[config.mk]
export PLATFORM = ihp-sg13g2
export DESIGN_NAME = fwd_scoreboard_unit
export DESIGN_NICKNAME = d
export VERILOG_FILES = /design/src/rtl/fwd_scoreboard_unit.sv
export SDC_FILE = /design/constraint.sdc
export NUM_CORES = 1
export LEC_CHECK = 0
export BUFFER_PORTS_ARGS = -buffer_cell sg13g2_buf_2
export CAP_MARGIN = 20
export CORE_ASPECT_RATIO = 1.5
export CORE_MARGIN = 35
export CORE_UTILIZATION = 42
export DETAILED_ROUTE_END_ITERATION = 8
export GPL_TIMING_DRIVEN = 0
export PLACE_DENSITY = 0.67
export SYNTH_ARGS = -nofsm -noshare
export SYNTH_HDL_FRONTEND = slang
export SYNTH_SLANG_ARGS = --single-unit
[constraint.sdc]
create_clock -name clk -period 2.4 [get_ports clk]
set_input_delay 0.12 -clock clk [delete_from_list [all_inputs] [get_ports clk]]
set_output_delay 0.12 -clock clk [all_outputs]
set_load 0.02 [all_outputs]
[src/rtl/fwd_scoreboard_unit.sv]
// EX-stage operand bypass network with a long-latency pending scoreboard and a WB shadow.
// Optional saturating stall counter is built when FWD_STALL_PERF_EN is defined.
module fwd_scoreboard_unit #(
  parameter int XLEN    = 32,
  parameter int NUM_SRC = 2,
  parameter int NUM_STG = 3,
  parameter int AW      = 5,
  parameter int CNT_W   = 16
) (
  input  logic                    clk,
  input  logic                    rst,
  input  logic                    stall_in,
  input  logic [NUM_SRC*AW-1:0]   src_addr,
  input  logic [NUM_SRC-1:0]      src_used,
  input  logic [NUM_SRC*XLEN-1:0] rf_data,
  input  logic [NUM_STG-1:0]      prod_we,
  input  logic [NUM_STG*AW-1:0]   prod_rd,
  input  logic [NUM_STG-1:0]      prod_rdy,
  input  logic [NUM_STG*XLEN-1:0] prod_data,
  input  logic                    ll_issue,
  input  logic [AW-1:0]           ll_rd,
  input  logic                    ll_done,
  input  logic [AW-1:0]           ll_done_rd,
  output logic [NUM_SRC*XLEN-1:0] fwd_data,
  output logic [NUM_SRC-1:0]      fwd_hit,
  output logic                    hazard_stall,
  output logic [CNT_W-1:0]        stall_cnt
);

  localparam int NREG = 1 << AW;

  logic [NREG-1:0]    pending;
  logic               shadow_v;
  logic [AW-1:0]      shadow_rd;
  logic [XLEN-1:0]    shadow_data;
  logic [NUM_SRC-1:0] src_stall;

  // A producer claims rd whenever prod_we is high; prod_rdy says whether its data is
  // usable yet. A claiming-but-not-ready producer hides every older stage.
  for (genvar i = 0; i < NUM_SRC; i++) begin : g_src
    logic [AW-1:0]   addr;
    logic            active;
    logic            match_found;
    logic            match_rdy;
    logic [XLEN-1:0] match_data;
    logic [XLEN-1:0] out_data;
    logic            out_hit;
    logic            out_stall;

    assign addr   = src_addr[i*AW +: AW];
    assign active = src_used[i] && (addr != '0);

    // Scan oldest to youngest so the youngest matching stage is the one left standing.
    always_comb begin
      match_found = 1'b0;
      match_rdy   = 1'b0;
      match_data  = '0;
      for (int s = NUM_STG - 1; s >= 0; s--) begin
        if (prod_we[s] && (prod_rd[s*AW +: AW] != '0) && (prod_rd[s*AW +: AW] == addr)) begin
          match_found = 1'b1;
          match_rdy   = prod_rdy[s];
          match_data  = prod_data[s*XLEN +: XLEN];
        end
      end
    end

    always_comb begin
      out_data  = rf_data[i*XLEN +: XLEN];
      out_hit   = 1'b0;
      out_stall = 1'b0;
      if (active) begin
        if (match_found) begin
          if (match_rdy) begin
            out_data = match_data;
            out_hit  = 1'b1;
          end else begin
            out_stall = 1'b1;
          end
        end else if (shadow_v && (shadow_rd == addr)) begin
          out_data = shadow_data;
          out_hit  = 1'b1;
        end
        // Only a ready in-pipe producer can supersede an outstanding long-latency write.
        if (pending[addr] && !(match_found && match_rdy)) begin
          out_stall = 1'b1;
        end
      end
    end

    assign fwd_data[i*XLEN +: XLEN] = out_data;
    assign fwd_hit[i]               = out_hit;
    assign src_stall[i]             = out_stall;
  end

  assign hazard_stall = |src_stall;

  // Issue is applied after done so a same-register collision leaves the bit set.
  always_ff @(posedge clk or negedge rst) begin
    if (!rst) begin
      pending <= '0;
    end else begin
      if (ll_done && (ll_done_rd != '0)) begin
        pending[ll_done_rd] <= 1'b0;
      end
      if (ll_issue && (ll_rd != '0)) begin
        pending[ll_rd] <= 1'b1;
      end
    end
  end

  // Covers the cycle where WB writes the regfile but the read port still returns old data.
  always_ff @(posedge clk or negedge rst) begin
    if (!rst) begin
      shadow_v    <= 1'b0;
      shadow_rd   <= '0;
      shadow_data <= '0;
    end else if (!stall_in) begin
      if (prod_we[NUM_STG-1] && (prod_rd[(NUM_STG-1)*AW +: AW] != '0)) begin
        shadow_v    <= 1'b1;
        shadow_rd   <= prod_rd[(NUM_STG-1)*AW +: AW];
        shadow_data <= prod_data[(NUM_STG-1)*XLEN +: XLEN];
      end else begin
        shadow_v <= 1'b0;
      end
    end
  end

`ifdef FWD_STALL_PERF_EN
  always_ff @(posedge clk or negedge rst) begin
    if (!rst) begin
      stall_cnt <= '0;
    end else if (hazard_stall && (stall_cnt != {CNT_W{1'b1}})) begin
      stall_cnt <= stall_cnt + 1'b1;
    end
  end
`else
  assign stall_cnt = '0;
`endif

endmodule

# [After elaboration in Yosys (flattened, before gate mapping)]
# Cells that the tools add are included.
[word_totals] out_inout_bits=83 input_bits=208 word_cells=107 regBits=70
[classes] reduce_logical=32 n_eq_ne=8 n_bitwise=4 n_mux=53 magnitude_cmp=6
[op_table] op="$mux 32" count=16
[op_table] op="$eq 5x5->1" count=8
[op_table] op="$reduce_bool 5->1" count=7
[op_table] op="$mux 1" count=33
[op_table] op="$and 32x32->32" count=1
[op_table] op="$not 32->32" count=1
[op_table] op="$or 32x32->32" count=1
[op_table] op="$lt 5x6->1 const B" count=4
[op_table] op="$logic_and 1x1->1" count=21
[op_table] op="$bmux 1 s5" count=2
[op_table] op="$demux 1 s5" count=2
[op_table] op="$ge 5x1->1 const B" count=2
[op_table] op="$logic_not 1->1" count=2
[op_table] op="$reduce_and 2->1" count=1
[op_table] op="$reduce_or 2->1" count=1
[op_table] op="$not 1->1" count=1

# [Longest topological paths before layout]
# Gate-level depths: netlist of run 1.
[logic_depth] ltp_word=12 ltp_mapped=13 ltp_nobuf=6

# [Worst setup path after synthesis of run 1]
# Ideal clock, no wire load.
[synth_timing] kind="in2out" start="input port src_addr[8]" end="output port fwd_data[34]" path_buffers=6 t_arrival_ps=1481 slack_ps=799 required_time_ps=2280 cell_stages=12 cell_sequence="buf_4 > xnor2_1 > and4_1 > buf_1 > and2_1 > buf_4 > a21o_1 > buf_4 > or4_1 > buf_8 > buf_16 > a221oi_1"
[synth_via] elab_chain_cells=8
[synth_lines] element="start, declared" line="13" text="input logic [NUM_SRC*AW-1:0] src_addr,"
[synth_lines] element="$eq 5x5->1" line="59" text="if (prod_we[s] && (prod_rd[s*AW +: AW] != '0) && (prod_rd[s*AW +: AW] == addr)) begin"
[synth_lines] element="$logic_and 1x1->1" line="59"
[synth_lines] element="$mux 32 / $mux 1 (equally long branches) (3 in a row)" line="59"
[synth_lines] element="$mux 32" line="73" text="if (match_rdy) begin"
[synth_lines] element="$mux 32" line="72" text="if (match_found) begin"
[synth_lines] element="$mux 32 *" line="71" text="if (active) begin"
[synth_lines] element="end, declared" line="24" text="output logic [NUM_SRC*XLEN-1:0] fwd_data,"
# Mark *: on every way between the ends. The rest lies on a longest branch, timed or not.

# [Worst setup path after layout of run 1]
[layout_timing] start="input port src_addr[7]" end="output port fwd_data[44]"
# The elaborated chain is that of the path after synthesis.

==> flow_summary.ini, run 1 <==
[global_routing]
grt_max_degree = 17
grt_pass1_vias = 9835
grt_first_pass_wirelength_um = 79630
grt.total_usage = 0.1112
antenna_found_initial = 0
grt.overflow.total = 0

[status]
status = finished, violations left
violations = fanout limit

[synthesis]
yosysTopAreaCell = dfrbpq_1
synth_cell_types = 34
yosysWarnings = 1
synth_common_cells = 170 x inv_1, 137 x o21ai_1, 117 x nand2_1, 99 x a21oi_1, 86 x buf_1
ys_seq_area_frac = 0.2370
netlist_instances = 1181
synth_seq_cells = 69
synth_most_common_cell = inv_1
synthFlopType = dfrbpq_1
yosys-top-cells-area = dfrbpq_1 24%, o21ai_1 8.7%, mux2_1 8.3%
avgSynthCellArea_um2 = 12.08
synth_top_area_share = 0.2370
syn_area_um2 = 14260

[clocking]
clockBufferDepth = 2
numCtsBuffers = 17
clockRootBuffer = buf_8
cts_sinks = 69
clkTransAtPathRegs_ns = 0.03
clock_latency_ns = 0.29
htreeDepth = 4
cts_tree = built

[final_layout]
nets = 1807
utilization = 0.5667
syn2layout_area_growth_pct = 30.86
drive_gt1_frac = 0.2114
n_antenna_cell = 0

[floorplanning]
die_w_um = 220.5
core_area_um2 = 32940
rows = 58
die-area_um2 = 65190
n_tap_cell = 0
ios = 291
initial_core_util = 0.4330
dieHeight_um = 295.7

[detailed_routing]
wl_metal4_um = 5325
num_vias = 10540
drc = 0
dr.pass1.iters = 5
ant_nets = 0
top_layer_used = Metal5
vias_per_cell = 6.553
drtIter0Drc = 910
wl_per_cell_um = 35.54
wl_metal2_um = 27830
wl_metal3_um = 24000
wl_um = 57150

[sta]
worst_pin_slew_ns = 0.3218
period_needed_ns = 2.236
setup_viol = 0
rsz0062_at_grt = no
hold_viol_final = 0
slew_headroom = 0.8717
drv_slew = 0
skew_ns = 0
min_period_over_period = 0.9317
fmax_ghz = 0.4472
drv_fanout = 1

[worst_setup_path]
r2r_cells = 2
path_buf_inv = 10
reg2reg_from = shadow_data[10]
rr_endpoint = shadow_data[10]
cpLargestDelayFamily = buffers and inverters
path_common_cell = buf_2
cp_slowest_stage_delay_ns = 0.23
slowest_stage = or4_1
reg2reg_slack_ns = 1.91
critPathKind = input port to output port
critical_path_required_ns = 2.28
critPathLaunchType = input port
critPathMaxFanout = 8
arrival_ns = 2.12
end_kind = output port
cp_cell_sequence = buf_8 > buf_2 > xnor2_1 > and4_1 > buf_1 > and2_1 > buf_4 > buf_2 > a21o_1 > buf_4 > or4_1 > buf_8 > buf_16 > buf_1 > a221oi_1 > buf_2

[hold_path]
holdPathStages = 3
holdPathEnd = shadow_data[23]
min_from = prod_data[87]
hold_class = input port to flop

[placement]
gp_congestion = 0.5914
hpwl_um = 48250
portBuffers = 261

[power_and_ir_drop]
power_w = 0.004403
ir_drop_mv = 6.959
p_per_area_nw_per_um2 = 235.9
leakagePower_nw = 986.7

[job]
maxCapViolations = 0
[power by group]
part / total, W / internal, W / switching, W
clock: 0.00147 / 0.00101 / 0.000460
combinational: 0.00104 / 0.000468 / 0.000574
sequential: 0.00189 / 0.00181 / 0.0000856
total: 0.00440 / 0.00328 / 0.00112
[worst reg2reg max path: cells and delay by family (launching register included)]
family / cells / stage delay [ns]
DFF: 1 / 0.17
buffers and inverters: 1 / 0.06
AOI/OAI and AO/OA: 1 / 0.11
[sequential cells by signal (all words and copies together), names as in the netlist]
| register | cells |
|---|---|
| shadow_data | 32 |
| pending | 31 |
| shadow_rd | 5 |
| shadow_v | 1 |
[worst max-delay path by stage]
| stage | depth (start not counted) | startpoint | slack [ns] | to |
|---|---|---|---|---|
| floorplan | 12 | src_addr[8] | 0.80 | fwd_data[34] |
| global placement | 12 | prod_rd[1] | 0.54 | fwd_data[33] |
| global route | 15 | src_addr[0] | 0.03 | fwd_data[13] |
| detailed placement | 16 | src_addr[7] | -0.009 | fwd_data[36] |
| finish | 16 | src_addr[7] | 0.16 | fwd_data[44] |
| CTS | 16 | src_addr[8] | 0.03 | fwd_data[46] |
[per-layer routing]
| layer | up-vias | track usage |
|---|---|---|
| Metal1 | 4944 | - |
| Metal2 | 4950 | 0.2857 |
| Metal3 | 639 | 0.1636 |
| Metal4 | 4 | 0.007687 |
| Metal5 | - | 0 |
[placed cells by master, fill, tap and decap left out, types with 19 or more instances in the layout]
| master | count |
|---|---|
| a221oi_1 | 71 |
| dlygate4sd3_1 | 23 |
| buf_2 | 300 |
| inv_1 | 181 |
| buf_1 | 178 |
| xor2_1 | 20 |
| dfrbpq_1 | 69 |
| mux2_1 | 65 |
| nor4_1 | 48 |
| nand4_1 | 36 |
| o21ai_1 | 137 |
| a21oi_1 | 99 |
| a21o_1 | 38 |
| nand2_1 | 117 |
| nor2_1 | 47 |
| and2_1 | 39 |
| buf_16 | 19 |
[metrics by stage]
step | setup slack [ns] | TNS [ns] | instances | hold WS, ns | instance area (um2)
finish | 0.1640 | 0 | 1608 | 0.01396 | 18660
global placement | 0.5408 | 0 | 1457 | 0.2915 | 16740
detailed placement | -0.009105 | -0.02286 | 1557 | 0.2956 | 17470
floorplan | 0.7991 | 0 | 1196 | 0.2156 | 14370
CTS | 0.02728 | 0 | 1608 | 0.0002199 | 18650
global route | 0.02836 | 0 | 1608 | 0.001447 | 18660
[area by class of cell]
type                    count  area (um2)
inverters                 170       925.3
fillers                  1988       14270
flip-flops and latches     69        3380
clock inverters            11       59.88
clock buffers              17       749.3
repair buffers            384        3484
multi-input cells         805        8640
plain buffers             136        1310
tie cells                  16       116.1
[logic make-up (layout without fill, tap and decap cells)]
group / after synthesis / after routing / synth area share
flops: 69 / 69 / 0.2370
mux: 67 / 67 / 0.08803
buf+inv: 306 / 718 / 0.1567
xor+xnor: 35 / 35 / 0.03562
compound gates: 347 / 347 / 0.2577
simple gates: 356 / 356 / 0.2244
other cells: 1 / 16 / 0.0005088
[what timing repair did]
action	CTS	global route
gates resized for setup	1	7
pin swaps	0	1
setup endpoints to repair	12	40
hold endpoints to repair	23	0
setup buffers	0	0
hold buffers	23	0
gates cloned	0	0
No activity file was read; power rests on OpenSTA's default activity.
==> run 2: changes to the inputs <==
PLACE_DENSITY = 0.73   (was 0.67)
SLEW_MARGIN = 20   (was not set)
==> run 2 against run 1 <==
The run still ends with fanout limit unresolved. Flip-flop and latch count did not move. First-iteration DRC count fell by 11%. Worst hold slack improved by 0.00092 ns. Non-clock buffer count fell by 1. Via count rose by 1.6%. Final cell count barely moved. Utilization fell by 0.083 points. Total power rose by 0.26%. Combinational power barely moved. Clock power barely moved. Clock skew did not move. Largest cell class unchanged. Largest power group unchanged.
==> flow_summary.ini, run 2 (synthesis gave the netlist of run 1 again) <==
[floorplanning]
ios = 291
core_area_um2 = 32940
die_w_um = 220.5
dieHeight_um = 295.7
n_tap_cell = 0
die-area_um2 = 65190
initial_core_util = 0.4330
rows = 58

[worst_setup_path]
cp_slowest_stage_delay_ns = 0.23
critPathKind = input port to output port
reg2reg_from = shadow_data[0]
path_common_cell = buf_2
critPathLaunchType = input port
end_kind = output port
slowest_stage = or4_1
reg2reg_slack_ns = 1.89
path_buf_inv = 9
critPathMaxFanout = 8
r2r_cells = 2
cpLargestDelayFamily = buffers and inverters
critical_path_required_ns = 2.28
arrival_ns = 2.18
rr_endpoint = shadow_data[0]
cp_cell_sequence = buf_2 > nor4_2 > a221oi_1 > buf_2 > and2_1 > buf_4 > buf_2 > a21o_1 > buf_4 > or4_1 > buf_8 > buf_16 > buf_1 > a221oi_1 > buf_2

[final_layout]
n_fill_cell = 1919
syn2layout_area_growth_pct = 30.67
multi_input_area_um2 = 8640
final_cell_mix = 299 x buf_2, 181 x inv_1, 180 x buf_1
drive_gt1_frac = 0.2110
regMostFlops = shadow_data
seqCellArea_um2 = 3380
nets = 1806
largest_reg_flops = 32
instances_no_fill = 1607
largestRegisters = shadow_data (32), pending (31), shadow_rd (5)
final_common_cell = buf_2
n_antenna_cell = 0

[clocking]
cts_sinks = 69
cts_tree = built
clockBufferDepth = 2
clkTransAtPathRegs_ns = 0.03
numCtsBuffers = 17
htreeDepth = 4
clock_latency_ns = 0.29
clockRootBuffer = buf_8

[hold_path]
min_from = prod_data[75]
holdPathStages = 3
holdPathEnd = shadow_data[11]
hold_class = input port to flop

[detailed_routing]
drc = 0
num_vias = 10710
dr.pass1.iters = 4
wl_per_cell_um = 35.49
vias_per_cell = 6.663
ant_nets = 0
wl_um = 57040
drtIter0Drc = 809

[placement]
hpwl_um = 48220
placedCellCount = 1557
dp_slack_ns = -0.06796
gp_congestion = 0.6258
portBuffers = 261

[power_and_ir_drop]
p_sw_w = 0.001131
p_per_area_nw_per_um2 = 236.9
ir_drop_mv = 9.548
p_clk_frac = 0.334
swShare = 0.2563
leakagePower_nw = 1005
p_int_w = 0.003282
seqPwrFrac = 0.429
comb_power_share = 0.237

[sta]
tns_ns = 0
min_period_over_period = 0.9577
drv_fanout = 1
slew_headroom = 0.8707
rsz0062_at_grt = no
drv_slew = 0
hold_viol_final = 0
fin_ws_ns = 0.1016
worst_pin_slew_ns = 0.3242
period_needed_ns = 2.298
fmax_ghz = 0.4351
setup_viol = 0
skew_ns = 0

[global_routing]
antenna_found_initial = 0
grt_first_pass_wirelength_um = 80550
grt.total_usage = 0.1113
grt.overflow.total = 0
grt_max_degree = 17
grt_pass1_vias = 9994

[job]
maxCapViolations = 0

[status]
violations = fanout limit
status = finished, violations left
[run 2: power by group through the flow]
stage               clock network, W  registers (W)  logic [W]
floorplan                          0        0.00187   0.000596
global placement                   0        0.00190   0.000952
detailed placement                 0        0.00190    0.00100
CTS                          0.00149        0.00189    0.00103
global route                 0.00154        0.00191    0.00114
finish                       0.00147        0.00189    0.00105
[run 2: layout make-up]
type                            count  area share
Buffer                            136     0.07029
Clock buffer                       17     0.04021
Sequential cell                    69      0.1814
Tie cell                           16    0.006231
Clock inverter                     11    0.003213
Multi-Input combinational cell    805      0.4636
Timing Repair Buffer              383      0.1855
Inverter                          170     0.04965
[run 2: worst reg2reg max path, delay by kind of cell, from the launching register on]
kind | cells | stage delay (ns)
AO/OA/AOI/OAI | 1 | 0.12
flip-flops | 1 | 0.18
buffers and inverters | 1 | 0.06
[run 2: worst max path at each step]
stage / from / endpoint / cells after the start
2_1_floorplan: src_addr[8] / fwd_data[34] / 12
3_3_place_gp: prod_rd[2] / fwd_data[35] / 13
3_5_place_dp: src_addr[7] / fwd_data[35] / 16
4_1_cts: prod_rd[2] / fwd_data[35] / 15
5_1_grt: prod_rd[2] / fwd_data[46] / 15
6_report: prod_rd[2] / fwd_data[57] / 15
[run 2: timing repair]
action,CTS,global route
setup endpoints to repair,22,38
hold endpoints to repair,20,1
gates resized for setup,3,3
pin swaps,0,2
setup buffers,0,1
hold buffers,20,1
[run 2: per-layer routing]
metal / wire length, um / track usage / up-vias / share of wire
Metal1: - / - / 4945 / -
Metal2: 26450 / 0.2760 / 5009 / 0.46
Metal3: 24910 / 0.1721 / 736 / 0.44
Metal4: 5563 / 0.006971 / 18 / 0.098
Metal5: 120 / 0 / - / 0.0021
[run 2: per-stage QoR]
stage | cell area, um2 | util | total power, W | hold WS (ns)
final | 18640 | 0.5658 | 0.004415 | 0.01489
after global routing | 18640 | 0.5658 | 0.004585 | 0.0001289
after CTS | 18610 | 0.5649 | 0.004407 | 0.0007943
after detailed placement | 17470 | 0.5302 | 0.002903 | 0.2977
after global placement | 16740 | 0.5082 | 0.002850 | 0.2908
after floorplan | 14370 | - | 0.002468 | 0.2156
